===== src/rtl/pc_seq_unit.sv =====
// pc_seq_unit: program-counter sequencer with fetch/commit FSM, single-level
// exception entry/return, double-fault halt and retired-instruction counter.
`default_nettype none

module pc_seq_unit #(
  parameter int              PC_W  = 8,
  parameter int              JW    = 6,
  parameter logic [PC_W-1:0] VEC   = PC_W'(8'h80),
  parameter int              CNT_W = 16
) (
  input  logic             SYS_clk,
  input  logic             SYS_reset,
  input  logic             SYS_load,
  input  logic [PC_W-1:0]  SYS_pc_val,
  input  logic             run,
  output logic             imem_req,
  input  logic             instr_done,
  input  logic             br_take,
  input  logic [PC_W-1:0]  br_off,
  input  logic             jmp,
  input  logic [JW-1:0]    jmp_tgt,
  input  logic             eret,
  input  logic             exc_ovf,
  input  logic             exc_undef,
  output logic [PC_W-1:0]  pc,
  output logic [PC_W-1:0]  epc,
  output logic [3:0]       cause,
  output logic             exc_active,
  output logic             halted,
  output logic [CNT_W-1:0] retired,
  output logic [2:0]       state
);

  typedef enum logic [2:0] {
    S_IDLE   = 3'd0,
    S_FETCH  = 3'd1,
    S_WAIT   = 3'd2,
    S_COMMIT = 3'd3,
    S_TRAP   = 3'd4,
    S_HALT   = 3'd5
  } state_t;

  localparam logic [3:0] CAUSE_OVF    = 4'd1;
  localparam logic [3:0] CAUSE_UNDEF  = 4'd2;
  localparam logic [3:0] CAUSE_MISAL  = 4'd3;
  localparam logic [3:0] CAUSE_DOUBLE = 4'hF;

  state_t          st;
  logic [3:0]      trap_code;
  logic [PC_W-1:0] pc4;
  logic [PC_W-1:0] next_pc;
  logic            eret_ok;

  assign state    = st;
  assign imem_req = (st == S_FETCH);
  assign pc4      = pc + PC_W'(4);
  // eret outside a handler is a plain sequential commit
  assign eret_ok  = eret && exc_active;

  always_comb begin
    next_pc = pc4;
    if (eret_ok)
      next_pc = epc + PC_W'(4);
    else if (eret)
      next_pc = pc4;
    else if (jmp)
      next_pc = {pc4[PC_W-1:JW], jmp_tgt};
    else if (br_take)
      next_pc = pc4 + (br_off << 2);
  end

  always_ff @(posedge SYS_clk or posedge SYS_reset) begin
    if (SYS_reset) begin
      st         <= S_IDLE;
      pc         <= '0;
      epc        <= '0;
      cause      <= '0;
      exc_active <= 1'b0;
      halted     <= 1'b0;
      retired    <= '0;
      trap_code  <= '0;
    end else if (SYS_load) begin
      pc         <= SYS_pc_val;
      st         <= S_IDLE;
      halted     <= 1'b0;
      exc_active <= 1'b0;
    end else begin
      case (st)
        S_IDLE: begin
          if (run) st <= S_FETCH;
        end
        S_FETCH: begin
          if (pc[1:0] != 2'b00) begin
            trap_code <= CAUSE_MISAL;
            st        <= S_TRAP;
          end else begin
            st <= S_WAIT;
          end
        end
        S_WAIT: begin
          if (instr_done) begin
            if (exc_undef) begin
              trap_code <= CAUSE_UNDEF;
              st        <= S_TRAP;
            end else if (exc_ovf) begin
              trap_code <= CAUSE_OVF;
              st        <= S_TRAP;
            end else begin
              st <= S_COMMIT;
            end
          end
        end
        S_COMMIT: begin
          pc      <= next_pc;
          retired <= retired + CNT_W'(1);
          if (eret_ok) exc_active <= 1'b0;
          st <= run ? S_FETCH : S_IDLE;
        end
        S_TRAP: begin
          // a fault while already in the handler is unrecoverable
          if (!exc_active) begin
            epc        <= pc;
            cause      <= trap_code;
            pc         <= VEC;
            exc_active <= 1'b1;
            st         <= S_FETCH;
          end else begin
            cause  <= CAUSE_DOUBLE;
            halted <= 1'b1;
            st     <= S_HALT;
          end
        end
        S_HALT: begin
          st <= S_HALT;
        end
        default: begin
          st <= S_IDLE;
        end
      endcase
    end
  end

endmodule

`default_nettype wire


===== config.mk =====
export PLATFORM = ihp-sg13g2
export DESIGN_NAME = pc_seq_unit
export DESIGN_NICKNAME = d
export VERILOG_FILES = /design/src/rtl/pc_seq_unit.sv
export SDC_FILE = /design/constraint.sdc
export NUM_CORES = 1
export LEC_CHECK = 0
export BUFFER_PORTS_ARGS = -buffer_cell sg13g2_buf_2
export CORE_MARGIN = 17
export CORE_UTILIZATION = 54
export DETAILED_ROUTE_END_ITERATION = 7
export PLACE_DENSITY = 0.82
export RECOVER_POWER = 25
export SYNTH_ARGS = -nofsm -noshare
export SYNTH_HDL_FRONTEND = slang
export SYNTH_SLANG_ARGS = --single-unit
export TNS_END_PERCENT = 1

===== constraint.sdc =====
create_clock -name SYS_clk -period 1.9 [get_ports SYS_clk]
set_clock_uncertainty 0.15 [all_clocks]
set_input_delay 0 -clock SYS_clk [delete_from_list [all_inputs] [get_ports SYS_clk]]
set_output_delay 0 -clock SYS_clk [all_outputs]
set_load 0.05 [all_outputs]

==> results of run 1 <==
[area by class of cell]
class / instances / area, sq um
Fill cell: 422 / 2630
Multi-Input combinational cell: 221 / 2370
Sequential cell: 42 / 2060
Timing Repair Buffer: 112 / 1080
Clock buffer: 9 / 131
Inverter: 19 / 103
Clock inverter: 6 / 32.7
[registers in the layout, indices dropped and copies added, names as in the netlist]
name,cells
exc_active,1
retired,16
epc,8
pc,8
state,3
trap_code,2
halted,1
cause,3
[metal layers]
metal   up-vias  share of wire, %  GRT usage (%)
Metal5        -                 0              0
Metal4        0               3.6          0.236
Metal3       67                42           12.7
Metal2     1118                54           22.4
Metal1     1283                 -              -
[metrics by stage]
| stage | hold slack [ps] | instance area (sq um) | utilization (%) | total power (uW) |
|---|---|---|---|---|
| final | 9.17 | 5770 | 68.7 | 2950 |
| after global placement | 48.7 | 5330 | 63.5 | 2540 |
| after detailed placement | 43.8 | 5330 | 63.5 | 2560 |
| after CTS | 1.22 | 5810 | 69.1 | 2970 |
| after floorplan | -29.6 | 4700 | - | 2310 |
| after global routing | 24.9 | 5770 | 68.7 | 3090 |
[cell usage in the layout, fill, tap and decap left out, types with 9 or more instances in the layout]
cell                  Yosys  layout
sg13g2_nand2_1           26      26
sg13g2_dfrbpq_1          42      42
sg13g2_dlygate4sd3_1      0      19
sg13g2_inv_1             19      25
sg13g2_o21ai_1           29      29
sg13g2_nor2_1            22      22
sg13g2_buf_1              7      42
sg13g2_nand3_1           13      13
sg13g2_xor2_1             9       9
sg13g2_buf_2              0      51
sg13g2_a22oi_1           11      11
sg13g2_xnor2_1           19      19
sg13g2_buf_4              2       9
sg13g2_a21oi_1           20      20
sg13g2_mux2_1            14      14
[final timing paths]
kind                            slack [ps]  depth (start not counted)                       to                     from
max in group asynchronous              780                          5       epc[1]$_DFFE_PP0P_                SYS_reset
worst min register to register         130                          1  retired[15]$_DFFE_PP0P_  retired[15]$_DFFE_PP0P_
min in group asynchronous              290                          3  retired[10]$_DFFE_PP0P_                SYS_reset
worst max-delay path                   150                          7        pc[1]$_DFFE_PP0P_     state[0]$_DFFE_PP0P_
worst max register to register         150                          7        pc[1]$_DFFE_PP0P_     state[0]$_DFFE_PP0P_
worst min-delay path                     9                          4        pc[6]$_DFFE_PP0P_            SYS_pc_val[6]
[worst reg2reg max path, stage delays in order (launching register included)]
cell and delay (ps):
sg13g2_dfrbpq_1 190, sg13g2_buf_1 140, sg13g2_nand2b_1 170, sg13g2_o21ai_1 350
sg13g2_nor2_1 110, sg13g2_a21oi_1 90, sg13g2_dlygate4sd3_1 390, sg13g2_o21ai_1 50
[cell families (layout without fill, tap and decap cells)]
family	Yosys count	in the layout	synth area share (%)
compound gates	73	73	15.8
xor+xnor	28	28	8.64
simple gates	105	105	20.1
flops	42	42	43.7
mux	15	15	5.82
buf+inv	32	146	5.90
[power breakdown]
part           switching (uW)  internal [uW]  total (uW)
clock network             202            183         385
registers                 138           1450        1590
logic                     618            357         975
total                     958           2000        2950
==> flow_summary.json, run 1 <==
{
  "outcome": "finished clean",
  "cp_slowest_stage_delay_ps": 390,
  "initialDrtViolationCount": 181,
  "final.period_utilization_pct": 92.2,
  "critPathKind": "flip-flop to flip-flop",
  "place.port_buffers": 71,
  "first_global_vias": 2402,
  "grt_start_max_net_pins": 9,
  "critical_path.max_fanout": 8,
  "cp-end-kind": "flip-flop",
  "cts.root.buffer_cell": "sg13g2_buf_4",
  "timing.max_cap.violations": 0,
  "wl_per_cell_microns": 24.1,
  "post_synth_design_cell_area_sq_um": 4700,
  "slowest_stage": "sg13g2_dlygate4sd3_1",
  "routed-via-count": 2468,
  "pwr_density_cell_nw_per_um2": 512,
  "ports": 74,
  "gp_congestion": 0.501,
  "detailedRoute.firstPassIterationCount": 4,
  "ys.warnings.count": 1,
  "detailroute.wirelength.metal4_microns": 354,
  "setup_repair_after_global_routing_missed_its_margin": "false",
  "ctsHoldBuffers": 19,
  "syn_nets": 327,
  "floorplan.initialDensity_pct": 56.0,
  "detail_route.wirelength.metal2_mm": 5.35,
  "max_fanout_violation_count": 0,
  "fp.dieH_microns": 127,
  "htree_depth": 3,
  "grt_antenna_before_repair": 0,
  "core_sq_um": 8400,
  "die_width_microns": 127,
  "timing.critical_path.required_ps": 1860,
  "synth.lib_cells_used.distinct": 34,
  "core.rowCount": 24,
  "cell_count_after_synthesis": 295,
  "cts-root-to-sink-buffers": 2,
  "cts_tree": "built",
  "power.static_leakage_uw": 0.198,
  "synth.cells.most_frequent": "sg13g2_dfrbpq_1, sg13g2_o21ai_1, sg13g2_nand2_1, sg13g2_nor2_1, sg13g2_a21oi_1",
  "finalNonFillerCells": 409,
  "grtUsageTotal_pct": 8.54,
  "die_outline_area_sq_um": 16200,
  "layout_setup_ws_ps": 148,
  "number_of_gates_resized_after_cts": 0,
  "worst-slew-pin-transition_ps": 375,
  "hp-class": "primary input to flip-flop",
  "synth_largest_type_area_fraction_pct": 43.7,
  "yosys.cell_count.top_type": "sg13g2_dfrbpq_1",
  "syn2layout_area_growth_pct": 22.7,
  "layout_min_cycle_time_ps": 1750,
  "finalHoldViolations": 0,
  "achievable-frequency_mhz": 571,
  "cp_cell_sequence": "buf_1 -> nand2b_1 -> o21ai_1 -> nor2_1 -> a21oi_1 -> dlygate4sd3_1 -> o21ai_1",
  "placedCellCount": 375,
  "maxSlewViolCount": 0,
  "detailedPlace.worstSlack_ps": 254,
  "grt_overflow_total": 0,
  "timing.max_slew.rel_slack_pct": 85.0,
  "yosys_most_used_dff": "sg13g2_dfrbpq_1",
  "clk_pin_slew_worst_paths_ps": 40,
  "cts.sinks": 42,
  "fraction_of_layout_instances_using_a_drive_strength_above_1_pct": 17.1,
  "setup_tns_ps": 0,
  "worst_ep_arrival_time_ps": 1710,
  "postCtsSetupRepairBufs": 0,
  "metal3RoutedLength_mm": 4.15,
  "netlist.top_cell.by_area": "sg13g2_dfrbpq_1",
  "final-setup-viol-count": 0,
  "drt.antenna.violating_nets": 0,
  "detail_route.wirelength_mm": 9.86,
  "crit_family": "buffers and inverters",
  "cp_common_cell": "sg13g2_o21ai_1",
  "power.ir.vdd_worst_uv": 4660,
  "startpoint_type": "flip-flop",
  "finalNetCount": 437,
  "drc": 0,
  "leading_post_synthesis_cells_by_cell_area": "sg13g2_dfrbpq_1, sg13g2_xnor2_1, sg13g2_o21ai_1, sg13g2_mux2_1, sg13g2_nand2_1",
  "hpwlAfterDp_mm": 7.47,
  "insertion_delay_ps": 230,
  "ys_ff_latch": 42,
  "number_of_buffers_created_by_cts": 9,
  "timing.critical_path.buf_inv": 2,
  "routed_via_density": 6.03,
  "synth_area_per_cell_sq_um": 15.9,
  "n_tap_cell": 0,
  "diodes": 0,
  "first_pass_grt_wire_length_mm": 15.5,
  "ys_seq_area_share_pct": 43.7
}
No activity file was read; power rests on OpenSTA's default activity.
==> run 2: changes to the inputs <==
--- a/config.mk
+++ b/config.mk
@@ -9,6 +9,7 @@
 export CORE_MARGIN = 17
 export CORE_UTILIZATION = 54
 export DETAILED_ROUTE_END_ITERATION = 7
+export MAX_ROUTING_LAYER = Metal4
 export PLACE_DENSITY = 0.82
 export RECOVER_POWER = 25
 export SYNTH_ARGS = -nofsm -noshare
==> run 2 against run 1 <==
Design area did not move. Critical path depth did not move. Via count decreased by 0.41%. Die area unchanged. Critical path type unchanged. Largest power group unchanged. Highest routed layer unchanged.
==> flow_summary.json, run 2 (synthesis results as in run 1) <==
{
  "cp_slowest_stage_delay_ps": 390,
  "first_pass_grt_wire_length_mm": 15.5,
  "ports": 74,
  "hp-class": "primary input to flip-flop",
  "cts.root.buffer_cell": "sg13g2_buf_4",
  "setup_repair_after_global_routing_missed_its_margin": "false",
  "worst_ep_arrival_time_ps": 1700,
  "cp-end-kind": "flip-flop",
  "worst-slew-pin-transition_ps": 364,
  "clk_pin_slew_worst_paths_ps": 40,
  "max_fanout_violation_count": 0,
  "startpoint_type": "flip-flop",
  "diodes": 0,
  "filler_cell_count": 422,
  "timing.max_slew.rel_slack_pct": 85.5,
  "die_outline_area_sq_um": 16200,
  "crit_family": "buffers and inverters",
  "routed_via_density": 6.01,
  "timing.critical_path.required_ps": 1860,
  "power.ir.vdd_worst_uv": 4660,
  "largest_registers": "retired (16), epc (8), pc (8)",
  "drc": 0,
  "postCtsSetupRepairBufs": 0,
  "fp.dieH_microns": 127,
  "timing.critical_path.buf_inv": 2,
  "grt_antenna_before_repair": 0,
  "fraction_of_layout_instances_using_a_drive_strength_above_1_pct": 17.1,
  "largest-register": "retired",
  "routed-via-count": 2458,
  "cp_common_cell": "sg13g2_o21ai_1",
  "detail_route.wirelength_mm": 9.90,
  "n_tap_cell": 0,
  "core.rowCount": 24,
  "cp_cell_sequence": "buf_1 -> nand2b_1 -> o21ai_1 -> nor2_1 -> a21oi_1 -> dlygate4sd3_1 -> o21ai_1",
  "timing.max_cap.violations": 0,
  "gp_congestion": 0.622,
  "final-setup-viol-count": 0,
  "insertion_delay_ps": 230,
  "hpwlAfterDp_mm": 7.47,
  "hold-worst-slack_ps": 13.1,
  "pwr_density_cell_nw_per_um2": 512,
  "floorplan.initialDensity_pct": 56.0,
  "cts_tree": "built",
  "maxSlewViolCount": 0,
  "total_switching_power_uw": 957,
  "syn2layout_area_growth_pct": 22.7,
  "setup_tns_ps": 0,
  "achievable-frequency_mhz": 574,
  "largest_register_ff_count": 16,
  "clock_power_share_pct": 13.0,
  "grt_overflow_total": 0,
  "mostFrequentLayoutCells": "sg13g2_buf_2, sg13g2_dfrbpq_1, sg13g2_buf_1",
  "slowest_stage": "sg13g2_dlygate4sd3_1",
  "final.period_utilization_pct": 91.8,
  "place.port_buffers": 71,
  "initialDrtViolationCount": 190,
  "grtUsageTotal_pct": 11.9,
  "power.static_leakage_uw": 0.198,
  "grt_start_max_net_pins": 9,
  "drt.antenna.violating_nets": 0,
  "cts-root-to-sink-buffers": 2,
  "comb_power_share_pct": 33.1,
  "wl_per_cell_microns": 24.2,
  "core_sq_um": 8400,
  "finalNetCount": 437,
  "number_of_buffers_created_by_cts": 9,
  "outcome": "finished clean",
  "finalHoldViolations": 0,
  "critPathKind": "flip-flop to flip-flop",
  "die_width_microns": 127,
  "internal_power_uw": 2000,
  "power.sequential.fraction_pct": 53.9,
  "critical_path.max_fanout": 8,
  "detailedRoute.firstPassIterationCount": 4,
  "netSwitchingFraction_pct": 32.4,
  "htree_depth": 3,
  "first_global_vias": 2405,
  "final_common_cell": "sg13g2_buf_2",
  "layout_min_cycle_time_ps": 1740,
  "cts.sinks": 42
}
run 2: cell type report:
cell class | instances | area (sq um) | area share, %
multi-input combinational | 221 | 2370 | 41.1
sequential | 42 | 2060 | 35.6
timing repair buffer | 112 | 1080 | 18.7
clock buffer | 9 | 131 | 2.26
inverter | 19 | 103 | 1.79
clock inverter | 6 | 32.7 | 0.566
run 2: what timing repair did:
| action | in CTS | in global routing |
|---|---|---|
| hold buffers | 19 | 0 |
| hold endpoints to repair | 22 | 0 |
| endpoints found under the setup margin | 0 | 0 |
| resized for setup | 0 | 0 |
run 2: path summary, 6_finish.rpt:
check,start,to,slack [ps],cells past startpoint
worst min register to register,retired[15]$_DFFE_PP0P_,retired[15]$_DFFE_PP0P_,130,1
worst max-delay path,state[0]$_DFFE_PP0P_,pc[1]$_DFFE_PP0P_,160,7
worst max register to register,state[0]$_DFFE_PP0P_,pc[1]$_DFFE_PP0P_,160,7
max in group asynchronous,SYS_reset,epc[6]$_DFFE_PP0P_,770,5
worst min-delay path,eret,pc[4]$_DFFE_PP0P_,10,4
min in group asynchronous,SYS_reset,retired[10]$_DFFE_PP0P_,300,3
run 2: metal layers:
metal	global-route usage (%)	routed length [microns]	vias up
Metal1	-	-	1284
Metal2	22.4	5440	1117
Metal3	12.6	4130	57
Metal4	0.236	325	0
Metal5	-	0	-
run 2: power by group through the flow:
stage	logic [uW]	clock network (uW)	registers, uW
2_1_floorplan	444	0	1860
3_3_place_gp	940	0	1600
3_5_place_dp	959	0	1600
4_1_cts	991	393	1590
6_report	976	384	1590
5_1_grt	1050	428	1620
run 2: worst register-to-register path, stage delays in order, from the launching register on:
cell and delay (ps):
sg13g2_dfrbpq_1 190, sg13g2_buf_1 140, sg13g2_nand2b_1 170, sg13g2_o21ai_1 340, sg13g2_nor2_1 110, sg13g2_a21oi_1 90, sg13g2_dlygate4sd3_1 390, sg13g2_o21ai_1 50
run 2: stage by stage:
stage                     util (%)  std cells  cell area (sq um)  setup slack, ps  power, uW
after floorplan                  -        295               4700              176       2310
after CTS                     69.1        409               5810              182       2970
after detailed placement      63.5        375               5330              254       2560
after global routing          68.7        409               5770             49.6       3090
after global placement        63.5        375               5330              335       2540
final                         68.7        409               5770              157       2950
==> run 3: changes to the inputs <==
--- a/config.mk
+++ b/config.mk
@@ -9,8 +9,9 @@
 export CORE_MARGIN = 17
 export CORE_UTILIZATION = 54
 export DETAILED_ROUTE_END_ITERATION = 7
+export HOLD_SLACK_MARGIN = 0.1
 export MAX_ROUTING_LAYER = Metal4
-export PLACE_DENSITY = 0.82
+export PLACE_DENSITY = 0.93
 export RECOVER_POWER = 25
 export SYNTH_ARGS = -nofsm -noshare
 export SYNTH_HDL_FRONTEND = slang
==> run 3 against run 2 <==
Count of clock-buffer cells in the layout unchanged. Clock power is essentially flat. Hold slack improved by 130 ps. Utilization increased by 2.2 points. Maximum frequency is 4.1% lower. Die area stayed put. Critical path depth up 4. Worst setup slack got worse by 75 ps. Non-clock buffer count up 10. Via count is 8.2% higher. Global-route usage rose by 1.1 points. Sequential power about the same.
==> flow_summary.json, run 3 (synthesis results as in run 1) <==
{
  "grt_overflow_total": 0,
  "critical_path.max_fanout": 7,
  "first_pass_grt_wire_length_mm": 17.0,
  "initialDrtViolationCount": 260,
  "worst_ep_arrival_time_ps": 1760,
  "regToRegSetupSlack_ps": 90,
  "gp_congestion": 0.628,
  "timing.max_slew.rel_slack_pct": 84.2,
  "diodes": 0,
  "startpoint_type": "primary input",
  "core_sq_um": 8400,
  "total_switching_power_uw": 987,
  "detailedRoute.firstPassIterationCount": 4,
  "die_outline_area_sq_um": 16200,
  "syn2layout_area_growth_pct": 26.6,
  "power.sequential.fraction_pct": 53.1,
  "hold_path_depth": 1,
  "detailedPlace.worstSlack_ps": 197,
  "grtUsageTotal_pct": 13.0,
  "largest_registers": "retired (16), epc (8), pc (8)",
  "finalHoldViolations": 0,
  "cts-root-to-sink-buffers": 2,
  "final.period_utilization_pct": 95.7,
  "number_of_buffers_created_by_cts": 9,
  "grt_antenna_before_repair": 0,
  "critPathKind": "primary input to flip-flop",
  "worst-slew-pin-transition_ps": 395,
  "layout_setup_ws_ps": 81.2,
  "postCtsSetupRepairBufs": 0,
  "max_fanout_violation_count": 0,
  "core.rowCount": 24,
  "drc": 0,
  "filler_cell_count": 363,
  "worst_r2r_endpoint": "pc[4]$_DFFE_PP0P_",
  "floorplan.initialDensity_pct": 56.0,
  "place.port_buffers": 71,
  "routed-via-count": 2659,
  "largest-register": "retired",
  "timing.critical_path.required_ps": 1840,
  "reg2reg_depth": 8,
  "hp-class": "flip-flop to flip-flop",
  "timing.max_cap.violations": 0,
  "hold-worst-slack_ps": 144,
  "layout_min_cycle_time_ps": 1820,
  "final_common_cell": "sg13g2_buf_2",
  "first_global_vias": 2562,
  "comb_power_share_pct": 34.0,
  "finalNetCount": 447,
  "achievable-frequency_mhz": 550,
  "min_from": "retired[15]$_DFFE_PP0P_",
  "outcome": "finished clean",
  "cts.sinks": 42,
  "cts_tree": "built",
  "internal_power_uw": 2010,
  "largest_register_ff_count": 16,
  "insertion_delay_ps": 230,
  "fraction_of_layout_instances_using_a_drive_strength_above_1_pct": 16.0,
  "fp.dieH_microns": 127,
  "final-setup-viol-count": 0,
  "clock_power_share_pct": 12.9,
  "cts.root.buffer_cell": "sg13g2_buf_4",
  "hpwlAfterDp_mm": 7.92,
  "pwr_density_cell_nw_per_um2": 504,
  "cp-end-kind": "flip-flop",
  "power.static_leakage_uw": 0.199,
  "power.ir.vdd_worst_uv": 4610,
  "die_width_microns": 127,
  "hold_path_end": "retired[15]$_DFFE_PP0P_",
  "grt_start_max_net_pins": 9,
  "htree_depth": 3,
  "mostFrequentLayoutCells": "sg13g2_buf_2, sg13g2_buf_1, sg13g2_dfrbpq_1",
  "crit-reg2reg-launch": "pc[3]$_DFFE_PP0P_",
  "maxSlewViolCount": 0,
  "wl_per_cell_microns": 26.1,
  "clk_pin_slew_worst_paths_ps": 40,
  "netSwitchingFraction_pct": 32.9,
  "routed_via_density": 6.35,
  "detail_route.wirelength_mm": 10.9,
  "ports": 74,
  "drt.antenna.violating_nets": 0,
  "n_tap_cell": 0
}
[run 3: cell types whose count changed in the layout (fill, tap and decap cells not counted)]
cell                  change
sg13g2_buf_8              +1
sg13g2_buf_1              +3
sg13g2_a21oi_2            +1
sg13g2_buf_2              -5
sg13g2_dlygate4sd3_1     +11
sg13g2_a21oi_1            -1
[run 3: per-stage QoR]
step / setup TNS, ps / util (%) / total power (uW) / instances / cell area (sq um)
floorplan: 0 / - / 2310 / 295 / 4700
global placement: 0 / 63.4 / 2540 / 374 / 5330
detailed placement: 0 / 63.4 / 2570 / 374 / 5330
CTS: 0 / 71.2 / 3000 / 419 / 5980
global route: -11.0 / 70.9 / 3130 / 419 / 5960
finish: 0 / 70.9 / 3000 / 419 / 5960
[run 3: routing by layer]
metal	up-vias	track usage, %	routed length, microns
Metal1	1300	-	-
Metal2	1229	25.6	5820
Metal3	130	13.1	4450
Metal4	0	0.206	674
Metal5	-	-	0
[run 3: repair_timing]
action | CTS | global route
endpoints found under the hold margin | 28 | 0
endpoints found under the setup margin | 0 | 4
hold buffers | 30 | 0
gates resized for setup | 0 | 4
[run 3: power by group through the flow]
stage          logic [uW]  registers (uW)  clock network, uW
3_5_place_dp          968            1600                  0
6_report             1020            1590                387
2_1_floorplan         444            1860                  0
5_1_grt              1080            1610                435
3_3_place_gp          941            1600                  0
4_1_cts              1020            1590                391
[run 3: worst max path at each step]
| stage | cells past startpoint | slack [ps] | from | end |
|---|---|---|---|---|
| after global placement | 7 | 300 | pc[4]$_DFFE_PP0P_ | pc[7]$_DFFE_PP0P_ |
| after floorplan | 8 | 180 | pc[4]$_DFFE_PP0P_ | pc[7]$_DFFE_PP0P_ |
| after CTS | 8 | 70 | pc[2]$_DFFE_PP0P_ | pc[5]$_DFFE_PP0P_ |
| after detailed placement | 7 | 200 | pc[4]$_DFFE_PP0P_ | pc[7]$_DFFE_PP0P_ |
| after global routing | 9 | -10 | pc[2]$_DFFE_PP0P_ | pc[3]$_DFFE_PP0P_ |
| final | 11 | 80 | br_take | pc[3]$_DFFE_PP0P_ |
[run 3: final cells by class]
class	count	area [sq um]	share of cell area [%]
clock buffers	9	131	2.19
clock inverters	6	32.7	0.548
inverters	19	103	1.74
multi-input cells	221	2380	39.9
flip-flops and latches	42	2060	34.5
repair buffers	122	1260	21.1
[run 3: critical path: stages]
cell and delay, ps:
sg13g2_dlygate4sd3_1 360, sg13g2_buf_2 80, sg13g2_buf_1 140, sg13g2_mux2_1 150
sg13g2_a22oi_1 100, sg13g2_xor2_1 130, sg13g2_a21oi_1 90, sg13g2_o21ai_1 100
sg13g2_a22oi_1 90, sg13g2_dlygate4sd3_1 430, sg13g2_o21ai_1 90
